`config.mk`:
```
export PLATFORM = ihp-sg13g2
export DESIGN_NAME = tage_port_sched
export DESIGN_NICKNAME = d
export VERILOG_FILES = /design/src/rtl/tage_pkg.sv /design/src/rtl/tage_upd_fifo.sv /design/src/rtl/tage_port_sched.sv
export SDC_FILE = /design/constraint.sdc
export NUM_CORES = 1
export LEC_CHECK = 0
export BUFFER_PORTS_ARGS = -buffer_cell sg13g2_buf_4
export CORE_AREA = 22 22 210 213
export CTS_BUF_LIST = sg13g2_buf_4 sg13g2_buf_8
export CTS_CLUSTER_DIAMETER = 150
export DETAILED_ROUTE_END_ITERATION = 16
export DIE_AREA = 0 0 232 235
export SLEW_MARGIN = 20
export SYNTH_ARGS = -nofsm -noshare
export SYNTH_HDL_FRONTEND = slang
export SYNTH_SLANG_ARGS = --single-unit
```
`constraint.sdc`:
```
create_clock -name clk_i -period 1.2 [get_ports clk_i]
set_input_delay 0.06 -clock clk_i [delete_from_list [all_inputs] [get_ports clk_i]]
set_output_delay 0.06 -clock clk_i [all_outputs]
set_load 0.1 [all_outputs]
```
`src/rtl/tage_pkg.sv`:
```
// Shared types for the TAGE table-port scheduler and its resolution FIFO.
package tage_pkg;

    localparam int TAGE_IDX_W = 32;

    typedef enum logic [1:0] {
        GNT_NONE = 2'd0,
        GNT_LKP  = 2'd1,
        GNT_UPD  = 2'd2
    } grant_e;

    typedef enum logic {
        ST_NORMAL = 1'b0,
        ST_FORCE  = 1'b1
    } sched_state_e;

    typedef struct packed {
        logic [TAGE_IDX_W-1:0] idx;
        logic                  taken;
        logic                  correct;
    } upd_entry_t;

endpackage

```
`src/rtl/tage_upd_fifo.sv`:
```
// Synchronous FIFO of branch resolutions; head is read combinationally, no write-to-read bypass.
module tage_upd_fifo
    import tage_pkg::*;
#(
    parameter int DEPTH = 4
) (
    input  logic                       clk_i,
    input  logic                       rst_i,
    input  logic                       push_i,
    input  upd_entry_t                 push_data_i,
    input  logic                       pop_i,
    output upd_entry_t                 head_o,
    output logic                       full_o,
    output logic                       empty_o,
    output logic [$clog2(DEPTH+1)-1:0] occ_o
);

    localparam int PW = $clog2(DEPTH);
    localparam int OW = $clog2(DEPTH+1);

    upd_entry_t      mem_q [DEPTH];
    logic [PW-1:0]   wr_ptr_q, wr_ptr_d;
    logic [PW-1:0]   rd_ptr_q, rd_ptr_d;
    logic [OW-1:0]   occ_q, occ_d;

    always_comb begin
        wr_ptr_d = wr_ptr_q;
        rd_ptr_d = rd_ptr_q;
        occ_d    = occ_q;
        if (push_i) wr_ptr_d = wr_ptr_q + 1'b1;
        if (pop_i)  rd_ptr_d = rd_ptr_q + 1'b1;
        if (push_i && !pop_i)      occ_d = occ_q + 1'b1;
        else if (pop_i && !push_i) occ_d = occ_q - 1'b1;
    end

    always_ff @(posedge clk_i) begin
        if (!rst_i) begin
            wr_ptr_q <= '0;
            rd_ptr_q <= '0;
            occ_q    <= '0;
        end else begin
            wr_ptr_q <= wr_ptr_d;
            rd_ptr_q <= rd_ptr_d;
            occ_q    <= occ_d;
        end
    end

    // Storage is not reset; occupancy alone decides what is valid.
    always_ff @(posedge clk_i) begin
        if (push_i) mem_q[wr_ptr_q] <= push_data_i;
    end

    assign head_o  = mem_q[rd_ptr_q];
    assign full_o  = (occ_q == OW'(DEPTH));
    assign empty_o = (occ_q == '0);
    assign occ_o   = occ_q;

endmodule

```
`src/rtl/tage_port_sched.sv`:
```
// Arbitrates the single TAGE table port between front-end lookups and queued resolution updates.
//  state     | meaning
//  S_NORMAL  | lookups win unless the FIFO is full
//  S_FORCE   | one cycle where a pending update is issued ahead of lookups
module tage_port_sched
    import tage_pkg::*;
#(
    parameter int IDX_W      = TAGE_IDX_W,
    parameter int DEPTH      = 4,
    parameter int STARVE_MAX = 8
) (
    input  logic                       clk_i,
    input  logic                       rst_i,
    input  logic                       lkp_valid_i,
    input  logic [IDX_W-1:0]           lkp_idx_i,
    output logic                       lkp_ready_o,
    input  logic                       res_valid_i,
    input  logic [IDX_W-1:0]           res_idx_i,
    input  logic                       res_taken_i,
    input  logic                       res_correct_i,
    output logic                       res_ready_o,
    output logic [IDX_W-1:0]           tp_idx_o,
    output logic                       tp_update_en_o,
    output logic                       tp_br_result_o,
    output logic                       tp_correct_o,
    input  logic                       tp_prediction_i,
    output logic                       pred_valid_o,
    output logic                       pred_taken_o,
    output logic [$clog2(DEPTH+1)-1:0] occ_o
);

    localparam logic [0:0] S_NORMAL = 1'(ST_NORMAL);
    localparam logic [0:0] S_FORCE  = 1'(ST_FORCE);
    localparam int         SW       = $clog2(STARVE_MAX+1);
    localparam logic [SW-1:0] STARVE_LAST = SW'(STARVE_MAX-1);

    logic [0:0]    state_q, state_d;
    logic [SW-1:0] starve_q, starve_d;
    logic          pred_valid_q, pred_valid_d;
    grant_e        grant;
    logic          full, empty, push, pop;
    upd_entry_t    head, push_data;

    always_comb begin
        grant = GNT_NONE;
        if (!rst_i)                 grant = GNT_NONE;
        else if (full)              grant = GNT_UPD;
        else if (state_q == S_FORCE) grant = empty ? GNT_NONE : GNT_UPD;
        else if (lkp_valid_i)       grant = GNT_LKP;
        else if (!empty)            grant = GNT_UPD;
    end

    assign pop         = (grant == GNT_UPD);
    assign lkp_ready_o = (grant == GNT_LKP);
    assign res_ready_o = rst_i && (!full || pop);
    assign push        = res_valid_i && res_ready_o;

    assign push_data.idx     = res_idx_i;
    assign push_data.taken   = res_taken_i;
    assign push_data.correct = res_correct_i;

    tage_upd_fifo #(.DEPTH(DEPTH)) u_fifo (
        .clk_i       (clk_i),
        .rst_i       (rst_i),
        .push_i      (push),
        .push_data_i (push_data),
        .pop_i       (pop),
        .head_o      (head),
        .full_o      (full),
        .empty_o     (empty),
        .occ_o       (occ_o)
    );

    always_comb begin
        tp_idx_o       = '0;
        tp_update_en_o = 1'b0;
        tp_br_result_o = 1'b0;
        tp_correct_o   = 1'b0;
        if (grant == GNT_LKP) begin
            tp_idx_o = lkp_idx_i;
        end else if (grant == GNT_UPD) begin
            tp_idx_o       = head.idx;
            tp_update_en_o = 1'b1;
            tp_br_result_o = head.taken;
            tp_correct_o   = head.correct;
        end
    end

    // Starvation only accrues while an update is waiting behind a lookup.
    always_comb begin
        starve_d     = starve_q;
        state_d      = S_NORMAL;
        pred_valid_d = (grant == GNT_LKP);
        if (pop || empty) begin
            starve_d = '0;
        end else if (grant == GNT_LKP && starve_q != STARVE_LAST) begin
            starve_d = starve_q + 1'b1;
        end
        if (state_q == S_NORMAL && grant == GNT_LKP && !empty && starve_q == STARVE_LAST)
            state_d = S_FORCE;
    end

    always_ff @(posedge clk_i) begin
        if (!rst_i) begin
            state_q      <= S_NORMAL;
            starve_q     <= '0;
            pred_valid_q <= 1'b0;
        end else begin
            state_q      <= state_d;
            starve_q     <= starve_d;
            pred_valid_q <= pred_valid_d;
        end
    end

    assign pred_valid_o = pred_valid_q;
    assign pred_taken_o = pred_valid_q && tp_prediction_i;

endmodule
```
# Yosys cells after proc, flatten, opt, wreduce, memory -nomap -nowiden
# Memory sizes are Yosys's and may differ from the RTL's. A register that Yosys moved wholly into a read port is not among the register bits.
# Index checks and enable logic that the tools add are counted.
[word_totals]
rom_bits = 0
in_bits = 71
reg_bits = 13
word_cells = 57
latchBits = 0
mem_count = 1
ramBits = 136
[op_classes]
div = 0
muxes = 20
mul = 0
n_reduce_logical = 18
shift = 0
order_cmp = 0
n_addsub = 5
n_eq_ne = 5
bitwise = 2
[mem_list]
columns = ["memory", "depth", "width", "read_ports", "rd_clocked_by_memory_dff", "write_ports", "line_no", "rtl"]
rows = [
  ["u_fifo.mem_q", 4, 34, 1, 1, 1, "tage_upd_fifo.sv:21", "upd_entry_t mem_q [DEPTH];"],
]
[op_table]
columns = ["cell", "count"]
rows = [
  ["$mux 32", 2],
  ["$mux 2", 7],
  ["$logic_and 1x1->1", 9],
  ["$mux 1", 9],
  ["$mux 3", 2],
  ["$add 2x1->2 const B", 2],
  ["$add 4x1->4 const B", 1],
  ["$eq 4x3->1 const B", 1],
  ["$logic_not 1->1", 4],
  ["$ne 4x3->1 const B", 1],
  ["$add 3x1->3 const B", 1],
  ["$eq 3x3->1 const B", 1],
  ["$logic_not 3->1", 1],
  ["$sub 3x1->3 const B", 1],
  ["$eq 2x1->1 const B", 1],
  ["$eq 2x2->1 const B", 1],
  ["$logic_or 1x1->1", 2],
  ["$not 1->1", 2],
  ["$reduce_bool 2->1", 1],
  ["$reduce_or 2->1", 1],
]

# Longest topological paths before layout
# Gate-level depths: netlist (run 1).
[logic_depth]
ltp_word = 14
mapped_depth = 7
depth_no_buf = 4

# Modules after synthesis
# A second synthesis (run 1) with hierarchy kept.
[hier_totals]
cells_unflattened = 523
area_unflattened_um2 = 13557.2
[by_module_without_submodules]
columns = ["module", "cells_per_inst", "n_inst", "area_per_inst_um2"]
rows = [
  ["tage_upd_fifo", 377, 1, 12007.7],
  ["tage_port_sched", 146, 1, 1549.5],
]

# Worst setup path before layout (run 1)
# No wires, ideal clock.
[synth_timing]
kind = "register to output"
start = "register u_fifo.occ_q[0], in the netlist u_fifo.occ_o[0]"
end = "output port tp_idx_o[10]"
stages_incl_launch_ff = 8
arrival_time_ns = 1.874
n_path_buf = 3
setup_slack_ns = -0.734
required_ns = 1.140
path_cell_list = "dfrbpq_1 > buf_8 > nor2_2 > mux2_2 > nand2_2 > buf_8 > buf_16 > o21ai_1"
[synth_between]
elab_chain_cells = 9
word_cells_on_any_way = 11
classes_between = "eq/ne: 3; mux: 7; reduce/logical: 1"
[synth_lines]
columns = ["element", "line_no", "rtl"]
rows = [
  ["from (decl)", "tage_upd_fifo.sv:24", "logic [OW-1:0] occ_q, occ_d;"],
  ["from (signal assigned)", "tage_upd_fifo.sv:40", "occ_q <= '0;"],
  ["from (signal assigned)", "tage_upd_fifo.sv:44", "occ_q <= occ_d;"],
  ["$logic_not 3->1", "tage_upd_fifo.sv:55", "assign empty_o = (occ_q == '0);"],
  ["$mux 2", "tage_port_sched.sv:48, tage_port_sched.sv:50", ""],
  ["$mux 2", "tage_port_sched.sv:49", "else if (lkp_valid_i) grant = GNT_LKP;"],
  ["$mux 2", "tage_port_sched.sv:48", "else if (state_q == S_FORCE) grant = empty ? GNT_NONE : GNT_UPD;"],
  ["$mux 2 (*)", "tage_port_sched.sv:47", "else if (full) grant = GNT_UPD;"],
  ["$mux 2 (*)", "tage_port_sched.sv:46", "if (!rst_i) grant = GNT_NONE;"],
  ["$eq 2x2->1", "tage_port_sched.sv:81", "end else if (grant == GNT_UPD) begin"],
  ["$mux 32", "tage_port_sched.sv:81", ""],
  ["$mux 32 (*)", "tage_port_sched.sv:79", "if (grant == GNT_LKP) begin"],
  ["to (decl)", "tage_port_sched.sv:22", "output logic [IDX_W-1:0] tp_idx_o,"],
]
# Mark *: on every way between the ends. The rest lies on a longest branch, timed or not.

# Final worst setup path (run 1)
[layout_timing]
start = "register state_q"
end = "output port tp_idx_o[31]"
[layout_between]
elab_chain_cells = 6
word_cells_on_any_way = 7
classes_between = "eq/ne: 2; mux: 5"
[layout_lines]
columns = ["element", "line_no", "rtl"]
rows = [
  ["from (decl)", "tage_port_sched.sv:37", "logic [0:0] state_q, state_d;"],
  ["from (signal assigned)", "tage_port_sched.sv:109", "state_q <= state_d;"],
  ["$mux 2 (*)", "tage_port_sched.sv:48", ""],
  ["$mux 2 (*)", "tage_port_sched.sv:47", ""],
  ["$mux 2 (*)", "tage_port_sched.sv:46", ""],
  ["$eq 2x2->1", "tage_port_sched.sv:81", ""],
  ["$mux 32", "tage_port_sched.sv:81", ""],
  ["$mux 32 (*)", "tage_port_sched.sv:79", ""],
]
# Marked as above.

==> impl_metrics.yaml, run 1 <==
clock_network:
  clock-sinks: 151
  cts_max_level: 5
  cts_tree: "built"
  path_clk_slew_ps: 30
  clk_path_buf_depth: 3
  numCtsBuffers: 49
  root_buffer: "buf_8"
  clock_latency_ps: 310
sta:
  fmax_mhz: 730
  whs_ps: 76.0
  fin_ws_ps: -169
  fin_worst_skew_ps: 13.0
  post-route-min-period_ps: 1370
  setup_violations: 35
  rsz0062_at_grt: "true"
  drv_slew: 0
  slew_headroom_pct: 89.4
  worst_pin_slew_ps: 266
  drv_fanout: 1
  period_share_pct: 114
  hold_violations: 0
  fin_tns_setup_ps: -4770
drt:
  drc: 0
  wl_per_cell_um: 27.3
  route.vias.total: 4747
  drt-total-wl_mm: 24.9
  drtIter0Drc: 197
  ant_nets: 0
  detail_route.first_pass.iterations: 4
  vias_per_cell: 5.20
setup_path:
  cp_cell_sequence: "nand3b_1, buf_1, a21oi_2, buf_8, nand2_2, o21ai_1, buf_8"
  crit_slowest_cell: "dfrbpq_2"
  startpoint: "state_q"
  path_common_cell: "buf_8"
  critical_path_class: "reg -> out"
  cp_max_fo: 5
  r2r-start: "state_q"
  critPathCaptureType: "output port"
  max_stage_delay_ps: 180
  required_ps: 1140
  start_kind: "flop"
  worstPathArrival_ps: 1310
worst_hold_path:
  hold_path.class: "in -> reg"
  worst_hold_startpoint: "lkp_valid_i"
yosys:
  synthTopCellsByArea: "dfrbpq_1, mux2_1, mux4_1"
  synth_compound_area_share_pct: 2.90
  synth_comb_area_leader: "multiplexers"
  synth_cells: 520
  yosys-top-cells-count: "dfrbpq_1, mux2_1, nand2_1"
  synth.avg_cell_area_um2: 25.4
  yosys.area.top_type: "dfrbpq_1"
  yosysSeqAreaShare_pct: 56.0
  yosys.area_share.simple_pct: 4.74
  yosysTopAreaCellShare_pct: 56.0
  netlist_area_um2: 13200
  synth.mux.area_fraction_pct: 28.8
  synth-main-ff-cell: "dfrbpq_1"
  synth_xor_area_share_pct: 0.550
  yosysMostFrequentCell: "dfrbpq_1"
  yosys_warnings: 1
  synth-seq-cells: 151
  ys_types: 32
placement:
  place_inst: 804
  dp_hpwl_mm: 18.2
  io_buffer_count: 112
  post-place-ws_ps: 19.2
  post_dp_cell_area_um2: 15900
  gp_congestion: 0.536
grt:
  grt.overflow.total: 0
  grt_start_max_net_pins: 17
  grt_pass1_vias: 5349
  grt_usage_pct: 6.19
  grt_antenna_before_repair: 0
  grt_pass1_wl_mm: 38.2
die:
  initial_core_util_pct: 37.2
  die-area_um2: 54500
  core_area_um2: 35500
  rows: 50
  dieHeight_um: 235
  taps: 0
  die_w_um: 232
  io_pins: 113
finish:
  drive_gt1_share_pct: 27.4
  instances_no_fill: 913
  fin_area_um2: 18700
  fillerInstances: 1846
  nets: 976
  syn_to_final_growth_pct: 41.9
  seq_area_um2: 7410
  fin_util_pct: 52.8
  diodes: 0
  multiInputGateArea_um2: 5000
pwr:
  power.leakage_nw: 1220
  p_per_area_nw_per_um2: 902
  peakVddDrop_uv: 14200
  p_total_mw: 16.9
status:
  status: "finished with violations"
  violations: "fanout limit, setup timing"
run:
  cap_viol_max_count: 0
## critical path: cells and delay by family, from the launching register on
family	cells	cell delay, ps
buf+inv	3	410
simple gates	2	170
compound gates	2	240
flops	1	180
## routing by layer
metal   global-route usage, %  share of wire [%]  routed length (um)  up-vias
Metal1                      -                  -                   -     2625
Metal2                   15.6                 56               14000     2088
Metal3                   9.79                 43               10700       34
Metal4                 0.0325               0.66                 165        0
Metal5                      0                  0                   0        -
## registers in the layout, summed over array words and instances (netlist names), named ones only
signal / flops
u_fifo.occ_o: 3
u_fifo.rd_ptr_q: 2
state_q: 1
pred_valid_o: 1
u_fifo.mem_q: 136
starve_q: 4
u_fifo.wr_ptr_q: 2
## path summary, 6_finish.rpt
path                                            to  slack (ps)  depth (start not counted)
worst min register to register  u_fifo.mem_q[2][0]         310                          1
worst min-delay path               u_fifo.occ_o[2]          80                          4
worst max register to register         starve_q[3]          80                          7
worst max-delay path                  tp_idx_o[31]        -170                          7
## power breakdown
| group | switching [mW] | internal [mW] |
|---|---|---|
| combinational | 1.31 | 1.88 |
| clock | 1.60 | 3.01 |
| sequential | 0.446 | 8.66 |
## final cells by class
cell class	count	area share (%)
Inverter	37	1.16
Sequential cell	151	39.5
Clock inverter	10	0.291
Clock buffer	49	6.17
Tie cell	151	5.85
Multi-Input combinational cell	293	26.7
Timing Repair Buffer	222	20.3
## layout by cell type (no fill, tap or decap), types with 4 or more instances in the layout
cell type	n
tiehi	151
dfrbpq_1	146
mux2_1	137
buf_8	102
buf_4	85
inv_1	44
mux4_1	34
dlygate4sd3_1	34
o21ai_1	33
buf_1	28
nand2_2	21
nand2_1	18
buf_2	12
buf_16	10
nor2_1	8
a21oi_1	6
dfrbpq_2	5
and2_1	4
nand3_1	4
xnor2_1	4
nor3_2	4
## kinds of logic (layout without fill, tap and decap cells)
| family | count (synthesis) | in the layout |
|---|---|---|
| buffers and inverters | 75 | 318 |
| other | 1 | 151 |
| AO/OA/AOI/OAI | 41 | 41 |
| XOR/XNOR | 5 | 5 |
| flip-flops | 151 | 151 |
| AND/OR/NAND/NOR | 75 | 75 |
| multiplexers | 172 | 172 |
## repair_timing
item,CTS,global route
setup buffers,19,4
gates resized for setup,89,23
setup endpoints to repair,36,42
pin swaps,8,22
hold buffers,34,0
hold endpoints to repair,136,0
(Power assumes the default switching activity.)
==> inputs of run 2 (changes only) <==
--- a/config.mk
+++ b/config.mk
@@ -5,9 +5,9 @@
 export SDC_FILE = /design/constraint.sdc
 export NUM_CORES = 1
 export LEC_CHECK = 0
+export ABC_CLOCK_PERIOD_IN_PS = 1200
 export BUFFER_PORTS_ARGS = -buffer_cell sg13g2_buf_4
 export CORE_AREA = 22 22 210 213
-export CTS_BUF_LIST = sg13g2_buf_4 sg13g2_buf_8
 export CTS_CLUSTER_DIAMETER = 150
 export DETAILED_ROUTE_END_ITERATION = 16
 export DIE_AREA = 0 0 232 235
==> run 2 against run 1 <==
  * The flow still finishes with violations (fanout limit, setup timing)
  * Non-clock buffer count rose by 5
  * Core utilization up 1.2 points
  * Worst hold slack got worse by 11 ps
  * Sequential power is essentially flat
  * Cell area rose by 2.3%
  * Global-route usage hardly changed
  * First-iteration DRC count down 9.1%
  * Clock-buffer cell count is 1 higher
  * Largest power group unchanged
  * Highest routed layer unchanged
==> impl_metrics.yaml, run 2 (same netlist as run 1, synthesis figures left out) <==
status:
  status: "finished with violations"
  violations: "fanout limit, setup timing"
die:
  initial_core_util_pct: 37.2
  core_area_um2: 35500
  rows: 50
  die_w_um: 232
  die-area_um2: 54500
  dieHeight_um: 235
  io_pins: 113
  taps: 0
placement:
  post_dp_cell_area_um2: 15900
  place_inst: 804
  gp_congestion: 0.536
  dp_hpwl_mm: 18.2
  io_buffer_count: 112
clock_network:
  cts_max_level: 5
  cts_tree: "built"
  clock_latency_ps: 370
  clk_path_buf_depth: 3
  path_clk_slew_ps: 30
  root_buffer: "buf_8"
  numCtsBuffers: 49
  clock-sinks: 151
drt:
  route.vias.total: 4759
  drtIter0Drc: 179
  drc: 0
  wl_per_cell_um: 27.3
  detail_route.first_pass.iterations: 4
  ant_nets: 0
  drt-total-wl_mm: 25.1
  vias_per_cell: 5.18
sta:
  fmax_mhz: 693
  setup_violations: 36
  drv_fanout: 1
  drv_slew: 0
  fin_ws_ps: -244
  slew_headroom_pct: 90.1
  fin_tns_setup_ps: -7420
  worst_pin_slew_ps: 249
  hold_violations: 0
  fin_worst_skew_ps: 10.3
  period_share_pct: 120
  post-route-min-period_ps: 1440
  rsz0062_at_grt: "true"
finish:
  final_cell_mix: "tiehi, dfrbpq_1, mux2_1"
  fillerInstances: 1812
  fin_area_um2: 19200
  syn_to_final_growth_pct: 45.2
  drive_gt1_share_pct: 27.3
  largest-register: "u_fifo.mem_q"
  mostFrequentLayoutCell: "tiehi"
  diodes: 0
  multiInputGateArea_um2: 5000
  seq_area_um2: 7410
  largest_reg_flops: 136
  instances_no_fill: 918
  nets: 981
pwr:
  peakVddDrop_uv: 9430
  p_per_area_nw_per_um2: 942
  power.leakage_nw: 1210
setup_path:
  start_kind: "flop"
  max_stage_delay_ps: 190
  cp_cell_sequence: "nand3b_1, buf_1, a21oi_2, buf_8, buf_16, nand2_2, o21ai_1, buf_8"
  critPathCaptureType: "output port"
  r2r_slack_ps: 80
  cp_max_fo: 8
  cpLargestDelayFamily: "buffers and inverters"
  critical_path_class: "reg -> out"
  worstPathArrival_ps: 1380
  required_ps: 1140
  crit_slowest_cell: "dfrbpq_2"
  critPathBufInv: 4
  path_common_cell: "buf_8"
grt:
  grt_pass1_vias: 5317
  grt_pass1_wl_mm: 38.1
  grt_usage_pct: 6.22
  grt_antenna_before_repair: 0
  grt_start_max_net_pins: 17
  grt.overflow.total: 0
worst_hold_path:
  hold_path.class: "in -> reg"
run:
  cap_viol_max_count: 0
## run 2: cell types whose count changed in the layout (fill, tap and decap cells not counted), sizes merged
cell / previous run / this run
dlygate4sd3: 34 / 37
inv: 47 / 46
buf: 237 / 240
## run 2: final cells by class
cell class              count  area share, %
clock buffers              50           7.89
clock inverters             9          0.256
inverters                  37           1.12
multi-input cells         293           26.1
flip-flops and latches    151           38.6
tie cells                 151           5.72
repair buffers            227           20.3
## run 2: worst paths after layout
check / cells after the start / to / from
setup / recovery: 8 / tp_idx_o[12] / state_q
hold / removal: 4 / u_fifo.wr_ptr_q[0] / res_valid_i
setup reg to reg: 7 / starve_q[3] / state_q
hold reg to reg: 2 / starve_q[3] / starve_q[3]
## run 2: metal layers
layer   vias to the layer above  global-route usage, %  routed length [um]
Metal2                     2070                   15.7               14000
Metal5                        -                      0                   0
Metal1                     2634                      -                   -
Metal3                       55                   9.87               10800
Metal4                        0                      0                 240
## run 2: report_power, final
group | internal, mW | switching (mW)
Combinational | 1.89 | 1.31
Sequential | 8.66 | 0.447
Clock | 3.98 | 1.76
Total | 14.5 | 3.52
## run 2: what timing repair did
item                                    4_1_cts  5_1_grt
setup buffers                                20        5
pin swaps                                     8       26
hold buffers                                 36        1
endpoints found under the setup margin       36       51
hold endpoints to repair                    139        2
gates cloned                                  0        0
resized for setup                            85       29
## run 2: stage by stage
step	hold WS, ps	utilization (%)	worst slack, ps	power, mW
2_1_floorplan	182	-	-529	11.2
3_3_place_gp	268	45.0	59.4	11.9
3_5_place_dp	268	45.0	19.2	12.0
4_1_cts	5.86	53.5	-241	18.1
5_1_grt	52.9	54.0	-367	18.7
6_report	65.0	54.0	-244	18.0
## run 2: worst min-delay path, delay by kind of cell
family        cells  cell delay [ps]
xor+xnor          1              100
buf+inv           2              210
simple gates      1               30
==> inputs of run 3 (changes only) <==
--- a/config.mk
+++ b/config.mk
@@ -7,11 +7,12 @@
 export LEC_CHECK = 0
 export ABC_CLOCK_PERIOD_IN_PS = 1200
 export BUFFER_PORTS_ARGS = -buffer_cell sg13g2_buf_4
-export CORE_AREA = 22 22 210 213
+export CORE_AREA = 22 22 212 215
 export CTS_CLUSTER_DIAMETER = 150
 export DETAILED_ROUTE_END_ITERATION = 16
-export DIE_AREA = 0 0 232 235
+export DIE_AREA = 0 0 234 237
 export SLEW_MARGIN = 20
 export SYNTH_ARGS = -nofsm -noshare
 export SYNTH_HDL_FRONTEND = slang
+export SYNTH_HIERARCHICAL = 1
 export SYNTH_SLANG_ARGS = --single-unit
==> run 3 against run 2 <==
  * The flow still finishes with violations (fanout limit, setup timing)
  * Area after synthesis up 2.7%
  * Sequential share of layout area up 0.26 points
  * Largest power group unchanged
  * Critical path type unchanged
  * Via count up 0.99%
  * Maximum frequency down 3.0%
  * Global-route usage about the same
  * Clock-buffer cell count unchanged
  * Register-to-register slack worse by 180 ps
  * Sequential power down 7.2%
  * Core utilization down 0.92 points
  * Highest routed layer unchanged
  * Synthesized cell count up 0.58%
  * Worst hold slack worse by 38 ps
  * Die area up 1.7%
==> impl_metrics.yaml, run 3 <==
placement:
  post_dp_cell_area_um2: 16200
  io_buffer_count: 112
  post-place-ws_ps: 23.1
  gp_congestion: 0.533
  dp_hpwl_mm: 18.8
pwr:
  peakVddDrop_uv: 8980
  power.leakage_nw: 1230
  p_per_area_nw_per_um2: 950
sta:
  fin_ws_ps: -288
  fmax_mhz: 672
  setup_violations: 43
  hold_violations: 0
  whs_ps: 27.4
  post-route-min-period_ps: 1490
  drv_slew: 0
  period_share_pct: 124
  slew_headroom_pct: 93.0
  fin_worst_skew_ps: 3.64
  drv_fanout: 1
  rsz0062_at_grt: "true"
  worst_pin_slew_ps: 176
drt:
  detail_route.first_pass.iterations: 6
  ant_nets: 0
  drc: 0
  drt-total-wl_mm: 25.7
  wl_per_cell_um: 27.9
  drtIter0Drc: 166
  vias_per_cell: 5.23
  route.vias.total: 4806
worst_hold_path:
  holdPathStages: 3
  hold_path.class: "in -> reg"
setup_path:
  start_kind: "flop"
  critical_path_class: "reg -> out"
  critPathCaptureType: "output port"
  required_ps: 1140
  r2r_cells: 11
  worstPathArrival_ps: 1430
  cp_max_fo: 6
finish:
  syn_to_final_growth_pct: 40.4
  fin_area_um2: 19000
  final_cell_mix: "tiehi, dfrbpq_1, mux2_1"
  nets: 982
  largest-register: "u_fifo/mem_q"
  fillerInstances: 1865
  diodes: 0
  mostFrequentLayoutCell: "tiehi"
  drive_gt1_share_pct: 25.7
  largest_reg_flops: 136
clock_network:
  cts_tree: "built"
  clock_latency_ps: 370
  path_clk_slew_ps: 30
  cts_max_level: 5
  clock-sinks: 151
  clk_path_buf_depth: 3
  numCtsBuffers: 49
  root_buffer: "buf_8"
yosys:
  synth-main-ff-cell: "dfrbpq_1"
  yosysSeqAreaShare_pct: 54.6
  yosysMostFrequentCell: "dfrbpq_1"
  netlist_area_um2: 13600
  yosys-top-cells-count: "dfrbpq_1, mux2_1, inv_1"
  synth-seq-cells: 151
  synth_cells: 523
  synth.avg_cell_area_um2: 25.9
  yosysTopAreaCellShare_pct: 54.6
  synthTopCellsByArea: "dfrbpq_1, mux2_1, mux4_1"
  yosys_warnings: 4
  ys_types: 30
  yosys.area.top_type: "dfrbpq_1"
status:
  status: "finished with violations"
  violations: "fanout limit, setup timing"
die:
  core_area_um2: 35800
  io_pins: 113
  die-area_um2: 55500
  die_w_um: 234
  taps: 0
  initial_core_util_pct: 37.8
  rows: 50
  dieHeight_um: 237
grt:
  grt_pass1_vias: 5392
  grt_antenna_before_repair: 0
  grt_start_max_net_pins: 17
  grt.overflow.total: 0
  grt_usage_pct: 6.26
  grt_pass1_wl_mm: 38.8
run:
  cap_viol_max_count: 0
-- run 3: cell count changes in the layout (fill, tap and decap cells not counted), moves of 4 or more --
cell	previous run	this run
buf_16	28	20
nor2_1	7	3
buf_1	31	26
nand2_1	14	2
a21oi_1	6	2
buf_8	82	91
and2_1	4	14
nand2_2	25	2
nand3_1	4	33
buf_4	86	92
-- run 3: final cells by class --
cell class / instances / area [um2] / share of cell area, %
Clock buffer: 50 / 1510 / 7.94
Clock inverter: 9 / 49.0 / 0.257
Inverter: 39 / 225 / 1.18
Multi-Input combinational cell: 292 / 4990 / 26.2
Sequential cell: 151 / 7400 / 38.9
Tie cell: 151 / 1100 / 5.76
Timing Repair Buffer: 227 / 3760 / 19.7
-- run 3: worst max-delay path, stage by stage, from the launching register on --
cell	delay (ps)
dfrbpq_2	190
nor2_2	70
and2_2	120
and2_1	100
a21oi_2	50
buf_8	120
buf_2	110
o21ai_1	150
buf_8	150
-- run 3: final timing paths --
kind                                       from                 end  slack [ps]
worst min-delay path                      rst_i  u_fifo/wr_ptr_q[0]          30
worst max register to register  u_fifo/occ_o[1]     u_fifo/occ_o[2]        -100
worst min register to register      starve_q[3]         starve_q[3]         290
worst max-delay path            u_fifo/occ_o[0]        tp_idx_o[20]        -290
-- run 3: report_power, final --
group	total [mW]	internal [mW]	switching, mW
Combinational	3.90	2.06	1.84
Sequential	8.45	8.12	0.331
Clock	5.73	3.98	1.75
Total	18.1	14.2	3.92
-- run 3: kinds of logic (layout without fill, tap and decap cells) --
group	Yosys count	after routing	synth area share, %
xor+xnor	6	6	0.642
flops	151	151	54.6
compound gates	37	37	2.53
other cells	2	151	0.107
mux	173	173	28.2
simple gates	76	76	5.39
buf+inv	78	325	8.61
-- run 3: stage by stage --
stage / setup TNS [ps] / power (mW) / utilization (%) / instances
finish: -9170 / 18.1 / 53.1 / 919
global placement: 0 / 11.9 / 45.2 / 809
detailed placement: 0 / 11.9 / 45.2 / 809
floorplan: -15620 / 11.0 / - / 672
CTS: -8650 / 18.1 / 52.8 / 916
global route: -13640 / 18.7 / 53.1 / 919
-- run 3: layer usage --
metal   wire [um]  up-vias  GRT usage, %
Metal1          -     2659             -
Metal3      11600       40          10.4
Metal5          0        -             0
Metal4        224        0             0
Metal2      13900     2107          15.2
-- run 3: what timing repair did --
item | in CTS | in global routing
gates resized for setup | 56 | 9
hold buffers | 35 | 0
setup buffers | 14 | 3
pin swaps | 10 | 17
setup endpoints to repair | 36 | 43
hold endpoints to repair | 137 | 0
